## src/rtl/pipeline_pkg.sv

```systemverilog
// Shared definitions for the pipeline control logic.
// Holds the FSM encoding, the canonical NOP and the register-index width.
package pipeline_pkg;

  localparam int REG_IDX_W = 5;
  localparam logic [31:0] NOP = 32'h00000013;

  typedef enum logic {
    RUN      = 1'b0,
    DIV_WAIT = 1'b1
  } hazard_state_e;

endpackage

```

## src/rtl/hazard_sat_counter.sv

```systemverilog
// Saturating up-counter with enable and synchronous active-high reset.
// Holds at all-ones once reached.
module hazard_sat_counter #(
  parameter int W = 32
) (
  input  logic         clk,
  input  logic         reset,
  input  logic         en,
  output logic [W-1:0] count
);

  always_ff @(posedge clk) begin
    if (reset) begin
      count <= '0;
    end else if (en && !(&count)) begin
      count <= count + 1'b1;
    end
  end

endmodule

```

## src/rtl/pipeline_hazard_ctrl.sv

```systemverilog
// Stall/flush controller for the 5-stage pipeline: load-use bubbles,
// taken-branch redirects and multi-cycle divide occupancy of EX.
module pipeline_hazard_ctrl
  import pipeline_pkg::*;
#(
  parameter int DIV_CYCLES = 32,
  parameter int CNT_W      = 32
) (
  input  logic                 CLK,
  input  logic                 RESET,
  input  logic [REG_IDX_W-1:0] ID_RS1,
  input  logic [REG_IDX_W-1:0] ID_RS2,
  input  logic                 ID_USES_RS1,
  input  logic                 ID_USES_RS2,
  input  logic [REG_IDX_W-1:0] EX_RD,
  input  logic                 EX_MEM_READ,
  input  logic                 EX_DIV,
  input  logic                 EX_BRANCH_TAKEN,
  output logic                 PC_WRITE,
  output logic                 IF_ID_WRITE,
  output logic                 IF_ID_FLUSH,
  output logic                 ID_EX_WRITE,
  output logic                 ID_EX_FLUSH,
  output logic                 PC_SEL_BRANCH,
  output logic                 DIV_BUSY,
  output logic [CNT_W-1:0]     STALL_COUNT
);

  localparam logic [7:0] DIV_LOAD = 8'(DIV_CYCLES - 2);

  hazard_state_e state, state_next;
  logic [7:0]    div_cnt, div_cnt_next;
  logic          load_use;

  // Register x0 is hardwired to zero, so a load targeting it never creates a dependency.
  assign load_use = EX_MEM_READ && (EX_RD != '0) &&
                    ((ID_USES_RS1 && (ID_RS1 == EX_RD)) ||
                     (ID_USES_RS2 && (ID_RS2 == EX_RD)));

  always_ff @(posedge CLK) begin
    if (RESET) begin
      state   <= RUN;
      div_cnt <= '0;
    end else begin
      state   <= state_next;
      div_cnt <= div_cnt_next;
    end
  end

  always_comb begin
    state_next    = state;
    div_cnt_next  = div_cnt;
    PC_WRITE      = 1'b1;
    IF_ID_WRITE   = 1'b1;
    ID_EX_WRITE   = 1'b1;
    IF_ID_FLUSH   = 1'b0;
    ID_EX_FLUSH   = 1'b0;
    PC_SEL_BRANCH = 1'b0;
    DIV_BUSY      = 1'b0;

    unique case (state)
      RUN: begin
        // A branch alongside EX_DIV is a malformed decode; the redirect wins.
        if (EX_BRANCH_TAKEN) begin
          PC_SEL_BRANCH = 1'b1;
          IF_ID_FLUSH   = 1'b1;
          ID_EX_FLUSH   = 1'b1;
        end else if (EX_DIV) begin
          PC_WRITE     = 1'b0;
          IF_ID_WRITE  = 1'b0;
          ID_EX_WRITE  = 1'b0;
          state_next   = DIV_WAIT;
          div_cnt_next = DIV_LOAD;
        end else if (load_use) begin
          PC_WRITE    = 1'b0;
          IF_ID_WRITE = 1'b0;
          ID_EX_FLUSH = 1'b1;
        end
      end
      DIV_WAIT: begin
        DIV_BUSY    = 1'b1;
        PC_WRITE    = 1'b0;
        IF_ID_WRITE = 1'b0;
        ID_EX_WRITE = 1'b0;
        if (div_cnt == '0) begin
          state_next = RUN;
        end else begin
          div_cnt_next = div_cnt - 8'd1;
        end
      end
      default: begin
        state_next = RUN;
      end
    endcase

    if (RESET) begin
      PC_WRITE      = 1'b0;
      IF_ID_WRITE   = 1'b0;
      ID_EX_WRITE   = 1'b0;
      IF_ID_FLUSH   = 1'b1;
      ID_EX_FLUSH   = 1'b1;
      PC_SEL_BRANCH = 1'b0;
      DIV_BUSY      = 1'b0;
    end
  end

  hazard_sat_counter #(
    .W(CNT_W)
  ) u_stall_counter (
    .clk  (CLK),
    .reset(RESET),
    .en   (!PC_WRITE),
    .count(STALL_COUNT)
  );

endmodule

```

## config.mk

```make
export PLATFORM = ihp-sg13g2
export DESIGN_NAME = pipeline_hazard_ctrl
export DESIGN_NICKNAME = d
export VERILOG_FILES = /design/src/rtl/pipeline_pkg.sv /design/src/rtl/hazard_sat_counter.sv /design/src/rtl/pipeline_hazard_ctrl.sv
export SDC_FILE = /design/constraint.sdc
export NUM_CORES = 1
export LEC_CHECK = 0
export BUFFER_PORTS_ARGS = -buffer_cell sg13g2_buf_2
export CAP_MARGIN = 20
export CORE_UTILIZATION = 45
export CTS_BUF_LIST = sg13g2_buf_2
export DETAILED_ROUTE_END_ITERATION = 10
export HOLD_SLACK_MARGIN = 0.02
export PLACE_DENSITY = 0.74
export SKIP_LAST_GASP = 1
export SLEW_MARGIN = 20
export SYNTH_ARGS = -nofsm -noshare
export SYNTH_HDL_FRONTEND = slang
export SYNTH_SLANG_ARGS = --single-unit
```

## constraint.sdc

```tcl
create_clock -name CLK -period 1.6 [get_ports CLK]
set_clock_uncertainty 0.05 [all_clocks]
set_input_delay 0.32 -clock CLK [delete_from_list [all_inputs] [get_ports CLK]]
set_output_delay 0.32 -clock CLK [all_outputs]
set_load 0.01 [all_outputs]
```

## ihp-sg13g2_excerpts/config.mk

```make
# Some lines of ihp-sg13g2/config.mk
# The design's config.mk overrides what is set with ?=.
export DONT_USE_CELLS += \
sg13g2_lgcp_1 \
sg13g2_sighold \
sg13g2_slgcp_1 \
sg13g2_dfrbp_2
export MIN_ROUTING_LAYER    ?= Metal2
export MAX_ROUTING_LAYER    ?= Metal5
```

## ihp-sg13g2_excerpts/tech.lef

```lef
# Some lines of ihp-sg13g2/lef/sg13g2_tech.lef
LAYER Metal1
  TYPE ROUTING ;
  DIRECTION HORIZONTAL ;
  PITCH 0.42 ;
  WIDTH 0.16 ;
END Metal1
LAYER Metal2
  TYPE ROUTING ;
  DIRECTION VERTICAL ;
  PITCH 0.48 ;
  WIDTH 0.20 ;
END Metal2
LAYER Metal3
  TYPE ROUTING ;
  DIRECTION HORIZONTAL ;
  PITCH 0.42 ;
  WIDTH 0.20 ;
END Metal3
LAYER Metal4
  TYPE ROUTING ;
  DIRECTION VERTICAL ;
  PITCH 0.48 ;
  WIDTH 0.20 ;
END Metal4
LAYER Metal5
  TYPE ROUTING ;
  DIRECTION HORIZONTAL ;
  PITCH 0.42 ;
  WIDTH 0.20 ;
END Metal5
# Some lines of ihp-sg13g2/lef/sg13g2_stdcell.lef
SITE CoreSite
  CLASS CORE ;
  SIZE 0.48 BY 3.78 ;
END CoreSite
```

## ihp-sg13g2_excerpts/setRC.tcl

```tcl
# Some lines of ihp-sg13g2/setRC.tcl
# Resistance in kohm and capacitance in pF, per um of wire. Final timing uses extracted values instead.
set_layer_rc -layer Metal2 -resistance 2.53519E-03 -capacitance 1.69121E-04
set_layer_rc -layer Metal3 -resistance 1.54329E-03 -capacitance 1.82832E-04
set_layer_rc -layer Metal4 -resistance 6.31424E-04 -capacitance 1.66454E-04
set_layer_rc -layer Metal5 -resistance 6.84051E-04 -capacitance 8.57431E-05
set_wire_rc -signal -resistance 2.07259E-03 -capacitance 1.73072E-04
set_wire_rc -clock -resistance 2.48603E-03 -capacitance 1.44812E-04
```

## ihp-sg13g2_excerpts/cells.lib

```liberty
/* Excerpt of the cell library that the flow read, with its values unchanged. Cells: for some kinds
   of gate, the type with the most total area after synthesis (run 1). Some cells of the worst setup
   path after synthesis (run 1) are included. Delay tables are given for some arcs of that path, cut
   to the rows and columns near its slews and loads. Of an arc's conditions, only those that set its
   delay on the path are kept. Everything else is left out. */
/* ihp-sg13g2/lib/sg13g2_stdcell_typ_1p20V_25C.lib */
library (sg13g2_stdcell_typ_1p20V_25C) {
  delay_model : table_lookup;
  capacitive_load_unit (1,pf);
  leakage_power_unit : "1pW";
  time_unit : "1ns";
  voltage_unit : "1V";
  nom_temperature : 25;
  nom_voltage : 1.2;
  operating_conditions (sg13g2_stdcell_typ_1p20V_25C) {
    process : 1;
    temperature : 25;
    voltage : 1.2;
  }
  lu_table_template (TIMING_DELAY_7x7ds1) {
    variable_1 : input_net_transition;
    variable_2 : total_output_net_capacitance;
  }
  cell (sg13g2_a21oi_1) {
    area : 9.072;
    cell_leakage_power : 114.477;
    pin (Y) {
      direction : "output";
      function : "!((A1*A2)+B1)";
    }
    pin (A1) {
      direction : "input";
      capacitance : 0.00301392;
    }
    pin (A2) {
      direction : "input";
      capacitance : 0.00304949;
    }
    pin (B1) {
      direction : "input";
      capacitance : 0.00287829;
    }
  }
  cell (sg13g2_a22oi_1) {
    area : 10.8486;
    pin (Y) {
      direction : "output";
      function : "!((A1*A2)+(B1*B2))";
      timing () {
        related_pin : "A1";
        timing_sense : negative_unate;
        timing_type : combinational;
        when : "(A2 * B1)";
        cell_fall (TIMING_DELAY_7x7ds1) {
          index_1 ("0.0186, 0.0966, 0.174");
          index_2 ("0.001, 0.0234");
          values ( \
            "0.0444888, 0.13967", \
            "0.0760862, 0.181709", \
            "0.0964667, 0.219119" \
          );
        }
      }
    }
    pin (A1) {
      direction : "input";
      capacitance : 0.00310361;
    }
    pin (A2) {
      direction : "input";
      capacitance : 0.00309569;
    }
    pin (B1) {
      direction : "input";
      capacitance : 0.00303787;
    }
    pin (B2) {
      direction : "input";
      capacitance : 0.00301539;
    }
  }
  cell (sg13g2_buf_1) {
    area : 7.2576;
    pin (X) {
      direction : "output";
      function : "A";
      timing () {
        related_pin : "A";
        timing_sense : positive_unate;
        timing_type : combinational;
        cell_rise (TIMING_DELAY_7x7ds1) {
          index_1 ("0.0186, 0.0966, 0.174");
          index_2 ("0.0234, 0.039");
          values ( \
            "0.115315, 0.158891", \
            "0.149228, 0.192875", \
            "0.170779, 0.214343" \
          );
        }
      }
    }
    pin (A) {
      direction : "input";
      capacitance : 0.00226339;
    }
  }
  cell (sg13g2_dfrbpq_1) {
    area : 48.9888;
    cell_leakage_power : 510.516;
    pin (Q) {
      direction : "output";
      function : "IQ";
    }
    pin (CLK) {
      direction : "input";
      capacitance : 0.00276968;
    }
    pin (D) {
      direction : "input";
      capacitance : 0.00141962;
    }
    pin (RESET_B) {
      direction : "input";
      capacitance : 0.00508666;
    }
    ff (IQ,IQN) {
      clear : "RESET_B'";
      clocked_on : "CLK";
      next_state : "D";
    }
  }
  cell (sg13g2_mux2_1) {
    area : 18.144;
    cell_leakage_power : 246.339;
    pin (X) {
      direction : "output";
      function : "(!S*A0)+(S*A1)";
    }
    pin (A0) {
      direction : "input";
      capacitance : 0.00278055;
    }
    pin (A1) {
      direction : "input";
      capacitance : 0.00288461;
    }
    pin (S) {
      direction : "input";
      capacitance : 0.00505031;
    }
  }
  cell (sg13g2_nand3_1) {
    area : 9.072;
    cell_leakage_power : 87.1848;
    pin (Y) {
      direction : "output";
      function : "!(A*B*C)";
    }
    pin (A) {
      direction : "input";
      capacitance : 0.00287977;
    }
    pin (B) {
      direction : "input";
      capacitance : 0.00300949;
    }
    pin (C) {
      direction : "input";
      capacitance : 0.00297917;
    }
  }
  cell (sg13g2_nor2_1) {
    area : 7.2576;
    cell_leakage_power : 82.9235;
    pin (Y) {
      direction : "output";
      function : "!(A+B)";
    }
    pin (A) {
      direction : "input";
      capacitance : 0.00304068;
    }
    pin (B) {
      direction : "input";
      capacitance : 0.00291906;
    }
  }
  cell (sg13g2_nor4_1) {
    area : 10.8864;
    pin (Y) {
      direction : "output";
      function : "!(A+B+C+D)";
      timing () {
        related_pin : "A";
        timing_sense : negative_unate;
        timing_type : combinational;
        cell_rise (TIMING_DELAY_7x7ds1) {
          index_1 ("0.0186, 0.0966, 0.174");
          index_2 ("0.001, 0.0234");
          values ( \
            "0.11587, 0.382602", \
            "0.141161, 0.408673", \
            "0.158012, 0.427982" \
          );
        }
      }
    }
    pin (A) {
      direction : "input";
      capacitance : 0.00298675;
    }
    pin (B) {
      direction : "input";
      capacitance : 0.003003;
    }
    pin (C) {
      direction : "input";
      capacitance : 0.00297233;
    }
    pin (D) {
      direction : "input";
      capacitance : 0.00283259;
    }
  }
  cell (sg13g2_o21ai_1) {
    area : 9.072;
    pin (Y) {
      direction : "output";
      function : "!((A1+A2)*B1)";
      timing () {
        related_pin : "A1";
        timing_sense : negative_unate;
        timing_type : combinational;
        cell_rise (TIMING_DELAY_7x7ds1) {
          index_1 ("0.0966, 0.174");
          index_2 ("0.001, 0.0234");
          values ( \
            "0.0953483, 0.256032", \
            "0.113884, 0.283765" \
          );
        }
      }
    }
    pin (A1) {
      direction : "input";
      capacitance : 0.00337155;
    }
    pin (A2) {
      direction : "input";
      capacitance : 0.0033406;
    }
    pin (B1) {
      direction : "input";
      capacitance : 0.00320963;
    }
  }
}
```

# Yosys cells after proc, flatten, opt, wreduce, memory -nomap -nowiden
# Index checks and enable logic that the tools add are counted.
# op_classes
n_reduce_logical	12
muxes	28
addsub	2
n_bitwise	1
eq_ne	5
# op_table
operator	n
32-bit by 1-bit adder with 32-bit output (second input constant)	1
32-bit AND reduction	1
8-bit two-way mux	3
1-bit two-way mux	21
8-bit one-hot mux with 2 select lines	1
5-bit equality test	2
8-bit logical NOT	1
8-bit by 1-bit subtractor with 8-bit output (second input constant)	1
2-bit inequality test (second input constant)	3
1-bit one-hot mux with 2 select lines	3
1-bit logical AND	5
5-bit nonzero test	1
3-bit AND reduction	1
1-bit logical NOT	2
1-bit logical OR	1
1-bit NOT	1
# totals
wordCells	51
reg_bits	41
in_bits	22
output_inout_bits	39

# Depth between registers and ports, before layout
# Gate-level depths: netlist (run 1).
# logic_depth
word_depth	11
depth_mapped	9
mapped_depth_nobuf	6

# Cells and area by module
# A second synthesis (run 1) with hierarchy kept.
# unflattened
cells_unflattened	297
hier_area_um2	4642.9
# by_module_without_submodules
module	seq_area_each_um2	cells_per_inst	area_per_inst_um2	instances
hazard_sat_counter	1567.6	211	3425.6	1
pipeline_hazard_ctrl	440.9	86	1217.3	1

# Worst setup path after synthesis (run 1)
# No wires, ideal clock.
# synth_timing
path_type	input to output
start	input port EX_RD[1]
end	output port PC_WRITE
t_arrival_ns	1.170
slack_ns	0.060
required_time_ns	1.230
n_path_buf	2
cell_stages	7
cell_sequence	xor2_1 > nor4_1 > a22oi_1 > o21ai_1 > buf_1 > inv_1 > buf_1
# synth_via
elab_chain_cells	9
elab_cells_between_ends	13
classes_between	2 x eq/ne; 5 x mux; 6 x reduce/logical
# synth_rtl
element	line	text
start, declared	pipeline_hazard_ctrl.sv:15	input logic [REG_IDX_W-1:0] EX_RD,
5-bit equality test, on equally long branches	pipeline_hazard_ctrl.sv:37, pipeline_hazard_ctrl.sv:38	
1-bit logical AND, on equally long branches	pipeline_hazard_ctrl.sv:37, pipeline_hazard_ctrl.sv:38	
1-bit logical OR	pipeline_hazard_ctrl.sv:37	((ID_USES_RS1 && (ID_RS1 == EX_RD)) ||
1-bit logical AND (*)	pipeline_hazard_ctrl.sv:36	assign load_use = EX_MEM_READ && (EX_RD != '0) &&
1-bit two-way mux (*) (3 in series)	-	
1-bit one-hot mux with 2 select lines (*)	-	
1-bit two-way mux (*)	-	
end, declared	pipeline_hazard_ctrl.sv:19	output logic PC_WRITE,
# Every way passes the cells marked *; elsewhere a longest branch is shown, timed or not.

# Worst setup path in the final report (run 1)
# layout_timing
start	input port EX_RD[4]
end	output port ID_EX_FLUSH
# layout_via
elab_chain_cells	9
elab_cells_between_ends	13
classes_between	2 x eq/ne; 5 x mux; 6 x reduce/logical
# layout_rtl
element	line	text
5-bit equality test, on equally long branches	pipeline_hazard_ctrl.sv:37, pipeline_hazard_ctrl.sv:38	
1-bit logical AND, on equally long branches	pipeline_hazard_ctrl.sv:37, pipeline_hazard_ctrl.sv:38	
1-bit logical OR	pipeline_hazard_ctrl.sv:37	
1-bit logical AND (*)	pipeline_hazard_ctrl.sv:36	
1-bit two-way mux (*)	pipeline_hazard_ctrl.sv:74	end else if (load_use) begin
1-bit two-way mux (*)	pipeline_hazard_ctrl.sv:68	end else if (EX_DIV) begin
1-bit two-way mux (*)	pipeline_hazard_ctrl.sv:64	if (EX_BRANCH_TAKEN) begin
1-bit two-way mux (*)	pipeline_hazard_ctrl.sv:61	unique case (state)
1-bit two-way mux (*)	pipeline_hazard_ctrl.sv:96	if (RESET) begin
end, declared	pipeline_hazard_ctrl.sv:23	output logic ID_EX_FLUSH,
# Marked as above.

# Use of the excerpt's cells after synthesis (run 1)
# synth_cell_usage
cell_type	n	area_um2
dfrbpq_1	41	2008.5
mux2_1	16	290.3
a21oi_1	23	208.7
nor2_1	27	196.0
nand3_1	17	154.2
o21ai_1	17	154.2
buf_1	13	94.3
nor4_1	7	76.2
a22oi_1	1	10.8
types not in the excerpt (21)	140	1457.0
total	302	4650.3

# Slew, load and delay along the worst setup path after synthesis (run 1)
# No wires, ideal clock.
# synth_path_start
path_type	input to output
input_arrival_ns	0.3200
# synth_arcs
cell_type	pins	edge_in_out	in_slew_ns	load_cap_pF	arc_delay_ns
xor2_1	A to X	fall to fall	0.0000	0.0030	0.0863
nor4_1	A to Y	fall to rise	0.0369	0.0060	0.1816
a22oi_1	A1 to Y	rise to fall	0.1630	0.0095	0.1393
o21ai_1	A1 to Y	fall to rise	0.1028	0.0023	0.1061
buf_1	A to X	rise to rise	0.0665	0.0298	0.1541
inv_1	A to Y	rise to fall	0.1297	0.0122	0.0885
buf_1	A to X	fall to fall	0.0637	0.0100	0.0942
# synth_capture
t_arrival_ns	1.1700
required_time_ns	1.2300
slack_ns	0.0600

==> reports/metrics.cfg, run 1 <==
[power_and_ir_drop]
total_power_uw=2010
ir_worst_vdd_v=0.00596
p_comb_share_pct=11.1
switching_power_uw=384
p_leak_uw=0.270
swShare_pct=19.1
clkPwrFrac_pct=18.3
power_density_nw_per_um2=338
pwr-share-seq_pct=70.5
internal_power_uw=1630

[logic_synthesis]
ys_seq_area_share_pct=43.2
ys_seq_elements=41
synthCells=302
ys_types=30
ys.flop_type=dfrbpq_1
ys_top_cells_by_area=dfrbpq_1, mux2_1, a21oi_1
synth.cell_area_sq_um=4650
syn_area_per_cell_sq_um=15.4
yosys_warnings=1
synth_top_area_cell=dfrbpq_1
synth_top_area_share_pct=43.2

[cts]
cts_htree_levels=3
cts_tree=done
cts-root-buf=buf_2
path_clk_slew_ps=80
insertion_delay_ps=260
cts_sinks=41
clockBufferDepth=2
cts_buffers=9

[drt]
drc=0
vias=2519
routed_wirelength_microns=9480
avgViaCountPerCell=5.56
wl_per_cell_microns=20.9
ant_nets=0
dr.pass1.iters=4
drt_iter0_drc=133

[timing]
max_freq_ghz=0.642
hold_violations=0
final-setup-viol-count=0
worst_pin_slew_ps=228
fanout_violations=0
fin_tns_setup_ps=0
slew_headroom_pct=90.9
fin_crit_ps=1560
drv_slew=0
timing.final.crit_share_pct=97.3

[critical_path]
worstPathRequired_ps=1230
path_max_fanout=3
worst-setup-path-type=in2out
cp-start-kind=input port
critPathCaptureType=primary output
critPathArrivalTime_ps=1190

[global_routing]
grt_max_degree=9
track_usage_pct=7.29
grt_overflow=0
antenna_found_initial=0
grt_pass1_vias=2523
grt_pass1_wl_microns=15200

[finish]
antenna_cells=0
drive_gt1_share_pct=19.9
final_util_pct=59.7
fin_nets=470
final_common_cell=buf_2
most-common-layout-cells=buf_2, buf_1, tiehi
syn2layout_area_growth_pct=27.8
stdcell_count=453

[floorplanning]
coreArea_sq_um=9950
io_pins=61
placementRows=26
die_x_microns=137
die_h_microns=137
nWellTaps=0
start_util_pct=46.7
dieArea_sq_um=18700

[worst_hold_path]
hp-class=in2reg

[place]
portBuffers=60
dp_hpwl_microns=7530
gp_congestion=0.556
place_inst=431

[run_status]
status=complete, no violations

[run]
cap_viol_max_count=0

flip-flops by register name, summed over array words and instances (netlist names):
name,flops
state,1
u_stall_counter.count,32
div_cnt,8
layout make-up:
class	count	area [sq um]
fill	571	4010
multi-input combinational	225	2450
sequential	41	2010
timing repair buffer	112	967
tie	41	298
inverter	18	98.0
clock buffer	9	81.6
clock inverter	7	38.1
worst paths after layout:
path | slack (ps) | from | endpoint | cells after the start
setup / recovery | 40 | EX_RD[4] | ID_EX_FLUSH | 8
hold / removal | 150 | RESET | div_cnt[2] | 2
setup reg to reg | 90 | u_stall_counter.count[9] | u_stall_counter.count[26] | 7
hold reg to reg | 260 | div_cnt[7] | div_cnt[7] | 2
synthesized netlist by cell type, drive strengths merged, types with 12 or more instances:
cell type,number
buf,17
inv,18
nor2b,18
nand3,17
mux2,16
dfrbpq,41
nor2,27
nand4,12
a21oi,23
nand2,14
o21ai,17
power groups by stage:
stage | Combinational, uW | Sequential, uW | Clock (uW)
global route | 248 | 1410 | 430
detailed placement | 216 | 1450 | 0
floorplan | 136 | 1450 | 0
finish | 224 | 1420 | 369
global placement | 210 | 1440 | 0
CTS | 221 | 1420 | 385
per-stage QoR:
| step | cell area [sq um] | setup WS [ps] | hold WS [ps] |
|---|---|---|---|
| 6_report | 5940 | 43.4 | 147 |
| 3_3_place_gp | 5720 | -48.5 | 235 |
| 5_1_grt | 5940 | -30.3 | 115 |
| 4_1_cts | 5870 | 23.3 | 134 |
| 2_1_floorplan | 4940 | 59.9 | 222 |
| 3_5_place_dp | 5720 | -135 | 246 |
what timing repair did:
action | in CTS | in global routing
hold buffers | 0 | 0
setup endpoints to repair | 3 | 23
setup buffers | 2 | 4
pin swaps | 2 | 5
gates resized for setup | 2 | 9
routing by layer:
layer   vias to the layer above  GRT usage (%)  wire, microns  share of wire [%]
Metal1                     1352              -              -                  -
Metal2                     1121           19.0           5090                 54
Metal3                       46           11.1           4120                 43
Metal4                        0              0            278                2.9
Metal5                        -              0              0                  0
worst max-delay path: stages:
cell	delay, ps
buf_2	70
xor2_1	120
nor4_2	160
a22oi_1	130
buf_1	100
nor4_2	120
or2_1	100
buf_2	80
cells by family (layout without fill, tap and decap cells):
family	count (synthesis)	after routing	synth area share (%)
mux	16	16	6.24
flops	41	41	43.2
other cells	1	41	0.156
buf+inv	35	146	5.23
xor+xnor	11	11	3.43
compound gates	50	50	10.7
simple gates	148	148	31.1
Note: power is estimated with default switching activity, not from simulation.
==> run 2, diff against run 1 <==
==> constraint.sdc (replaced) <==
create_clock -name CLK -period 1.7 [get_ports CLK]
set_clock_uncertainty 0.05 [all_clocks]
set_input_delay 0.34 -clock CLK [delete_from_list [all_inputs] [get_ports CLK]]
set_output_delay 0.34 -clock CLK [all_outputs]
set_load 0.01 [all_outputs]
==> reports/metrics.cfg, run 2 (synthesized netlist as in run 1, its figures left out) <==
[cts]
clockBufferDepth=2
path_clk_slew_ps=70
cts-root-buf=buf_2
cts_tree=done
insertion_delay_ps=260
cts_sinks=41
cts_buffers=9
cts_hold_buf=0
cts_htree_levels=3

[worst_hold_path]
min_to=div_cnt[4]
hp-start=RESET
whs_path_depth=2
hp-class=in2reg

[global_routing]
grt_overflow=0
grt_pass1_wl_microns=14700
antenna_found_initial=0
grt_max_degree=9
grt_pass1_vias=2483
track_usage_pct=6.92

[finish]
largest_reg_flops=32
most-common-layout-cells=buf_2, tiehi, dfrbpq_1
syn2layout_area_growth_pct=23.3
largest_register=u_stall_counter.count
antenna_cells=0
fin_nets=451
final_common_cell=buf_2
drive_gt1_share_pct=18.7
reg_top3=u_stall_counter.count x32, div_cnt x8, state x1

[timing]
final-setup-viol-count=0
timing.final.crit_share_pct=92.9
max_freq_ghz=0.633
hold_violations=0
fin_crit_ps=1580
drv_slew=0
worst_pin_slew_ps=244
slew_headroom_pct=90.3
holdWs_ps=186
fin_tns_setup_ps=0
fanout_violations=0

[floorplanning]
die_x_microns=137
die_h_microns=137
nWellTaps=0
dieArea_sq_um=18700
placementRows=26
coreArea_sq_um=9950
io_pins=61
start_util_pct=46.7

[place]
portBuffers=60
gp_congestion=0.548
dp_hpwl_microns=7020

[power_and_ir_drop]
ir_worst_vdd_v=0.00246
power_density_nw_per_um2=327
total_power_uw=1880
p_leak_uw=0.283

[critical_path]
critPathArrivalTime_ps=1670
critPathCaptureType=flip-flop
cp_common_cell=nand4_1
cp-start-kind=flip-flop
path_max_fanout=7
worstPathRequired_ps=1790
rr_startpoint=u_stall_counter.count[8]
rrSetupSlack_ps=120
cpMaxStageDelayCell=dfrbpq_1
r2r_cells=8
worst-setup-path-type=reg2reg
rr_endpoint=u_stall_counter.count[24]
path_cells=nand4_1 > nor3_2 > buf_2 > buf_1 > nand4_1 > nor3_1 > nand3_1 > a21oi_1
crit_path_max_incr_delay_ps=230
setup.worst_path.start=u_stall_counter.count[8]

[drt]
avgViaCountPerCell=5.64
routed_wirelength_microns=9010
ant_nets=0
vias=2448
wl_per_cell_microns=20.8
dr.pass1.iters=4
drc=0
drt_iter0_drc=185

[run_status]
status=complete, no violations

[run]
cap_viol_max_count=0

[run 2: power by group]
group          internal, uW  total [uW]  switching, uW
Sequential             1320        1340           13.6
Combinational          81.0         195            114
Clock                   117         348            230
[run 2: timing repair]
item	4_1_cts	5_1_grt
setup buffers	0	3
gates resized for setup	0	6
endpoints found under the setup margin	0	9
[run 2: area by class of cell]
type                            count  area [sq um]
Fill cell                         574          4220
Multi-Input combinational cell    225          2410
Sequential cell                    41          2010
Timing Repair Buffer               93           793
Tie cell                           41           298
Inverter                           18          98.0
Clock buffer                        9          81.6
Clock inverter                      7          38.1
[run 2: worst max-delay path, delay by kind of cell, from the launching register on]
family          cells  cell delay, ps
flops               1             230
compound gates      1              80
buf+inv             2             290
simple gates        5             800
[run 2: worst max-delay path by stage]
stage                                           end  slack, ps  cells past startpoint
final                     u_stall_counter.count[24]        120                      8
after global routing      u_stall_counter.count[24]        -20                      8
after CTS                               ID_EX_FLUSH         60                      7
after detailed placement  u_stall_counter.count[16]         20                      8
after global placement    u_stall_counter.count[22]         60                      9
after floorplan                            PC_WRITE        120                      7
[run 2: metrics by stage]
step           util [%]  std cells  instance area (sq um)  setup WS [ps]
6_report           57.6        434                   5740            121
5_1_grt            57.6        434                   5740          -18.6
4_1_cts            57.1        431                   5680           64.7
3_5_place_dp       55.9        415                   5560           21.1
3_3_place_gp       55.9        415                   5560           64.7
2_1_floorplan         -        342                   4940            120
[run 2: metal layers]
metal	wire (microns)	GRT usage, %
Metal2	4720	17.5
Metal3	4010	10.7
Metal5	0	0
Metal4	278	0.304
==> run 3, diff against run 2 <==
--- a/config.mk
+++ b/config.mk
@@ -7,11 +7,12 @@
 export LEC_CHECK = 0
 export BUFFER_PORTS_ARGS = -buffer_cell sg13g2_buf_2
 export CAP_MARGIN = 20
-export CORE_UTILIZATION = 45
+export CORE_ASPECT_RATIO = 0.8
+export CORE_UTILIZATION = 35
 export CTS_BUF_LIST = sg13g2_buf_2
 export DETAILED_ROUTE_END_ITERATION = 10
 export HOLD_SLACK_MARGIN = 0.02
-export PLACE_DENSITY = 0.74
+export PLACE_DENSITY = 0.56
 export SKIP_LAST_GASP = 1
 export SLEW_MARGIN = 20
 export SYNTH_ARGS = -nofsm -noshare
==> reports/metrics.cfg, run 3 (synthesized netlist as in run 1, its figures left out) <==
[run_status]
status=complete, no violations

[floorplanning]
dieArea_sq_um=22600
die_x_microns=164
io_pins=61
placementRows=26
coreArea_sq_um=12600
die_h_microns=138
start_util_pct=36.9
nWellTaps=0

[finish]
largest_reg_flops=32
syn2layout_area_growth_pct=26.8
fin_nets=467
largest_register=u_stall_counter.count
antenna_cells=0
reg_top3=u_stall_counter.count x32, div_cnt x8, state x1
fillers=775
drive_gt1_share_pct=18.4
most-common-layout-cells=buf_2, tiehi, buf_1
stdcell_area_sq_um=5900
final_util_pct=46.8
final_common_cell=buf_2

[timing]
fin_crit_ps=1600
hold_violations=0
slew_headroom_pct=90.8
drv_slew=0
timing.final.crit_share_pct=94.0
worst_pin_slew_ps=230
rsz0062_at_grt=false
max_freq_ghz=0.626
final-setup-viol-count=0
setup_ws_ps=102
fanout_violations=0
holdWs_ps=268

[critical_path]
path_max_fanout=3
rr_startpoint=u_stall_counter.count[28]
cp-start-kind=input port
worstPathRequired_ps=1310
setup.worst_path.start=EX_RD[2]
rrSetupSlack_ps=150
rr_endpoint=u_stall_counter.count[3]
critPathArrivalTime_ps=1210
r2r_cells=7
critPathCaptureType=primary output
endpoint=ID_EX_FLUSH
worst-setup-path-type=in2out

[worst_hold_path]
hp-class=reg2reg
hp-start=div_cnt[7]

[global_routing]
grt_overflow=0
grt_pass1_wl_microns=15300
grt_max_degree=9
antenna_found_initial=0
track_usage_pct=5.87
grt_pass1_vias=2508

[drt]
dr.pass1.iters=4
drt_iter0_drc=117
routed_wirelength_microns=9580
avgViaCountPerCell=5.43
vias=2444
wl_per_cell_microns=21.3
drc=0
ant_nets=0

[place]
portBuffers=60
place_ws_ps=-58.2
dp_hpwl_microns=7590
gp_congestion=0.607
post_dp_cell_area_sq_um=5650

[cts]
path_clk_slew_ps=70
cts_tree=done
cts-root-buf=buf_2
cts_htree_levels=3
insertion_delay_ps=260
clockBufferDepth=2
cts_hold_buf=0
cts_buffers=9
cts_sinks=41

[power_and_ir_drop]
p_leak_uw=0.438
power_density_nw_per_um2=321
ir_worst_vdd_v=0.00358
total_power_uw=1890

[run]
cap_viol_max_count=0

run 3: changes by cell type in the layout (fill, tap and decap cells not counted):
| cell | change |
|---|---|
| buf_1 | +13 |
| buf_2 | -1 |
| buf_8 | +2 |
| or3_2 | -1 |
| nand2_2 | +1 |
| buf_4 | +2 |
| or3_1 | +1 |
| dfrbpq_2 | -1 |
| dfrbpq_1 | +1 |
| nand2_1 | -1 |
run 3: worst min-delay path by stage:
stage                 end  slack (ps)  cells past startpoint
2_1_floorplan  div_cnt[7]         220                      2
3_3_place_gp   div_cnt[7]         240                      2
3_5_place_dp   div_cnt[7]         240                      2
4_1_cts        div_cnt[7]         260                      2
5_1_grt        div_cnt[7]         280                      2
6_report       div_cnt[7]         270                      2
run 3: timing repair:
action | CTS | global route
setup buffers | 1 | 11
endpoints found under the setup margin | 3 | 18
pin swaps | 1 | 6
resized for setup | 0 | 4
gates cloned | 0 | 0
run 3: power by group:
| part | switching [uW] | internal [uW] |
|---|---|---|
| registers | 12.6 | 1320 |
| clock network | 229 | 117 |
| logic | 117 | 91.3 |
| total | 359 | 1530 |
run 3: routing by layer:
metal,track usage (%),vias up,routed length (microns)
Metal1,-,1348,-
Metal2,12.7,1072,4600
Metal3,10.9,24,4870
Metal4,0,0,103
Metal5,0,-,0
run 3: layout make-up:
class	instances	area (sq um)	area share [%]
Inverter	18	98.0	1.66
Clock inverter	7	38.1	0.646
Clock buffer	9	81.6	1.38
Sequential cell	41	2010	34.1
Multi-Input combinational cell	225	2420	41.0
Timing Repair Buffer	109	954	16.2
Tie cell	41	298	5.05
run 3: worst max-delay path, cell delays in order:
cell,delay (ps)
buf_2,70
xor2_1,110
nor4_2,160
a22oi_1,140
nor4_1,190
or2_1,110
buf_2,80
run 3: through the flow:
stage,setup TNS (ps),std cells
2_1_floorplan,0,342
3_3_place_gp,-89.1,422
3_5_place_dp,-208,422
4_1_cts,0,439
5_1_grt,0,450
6_report,0,450
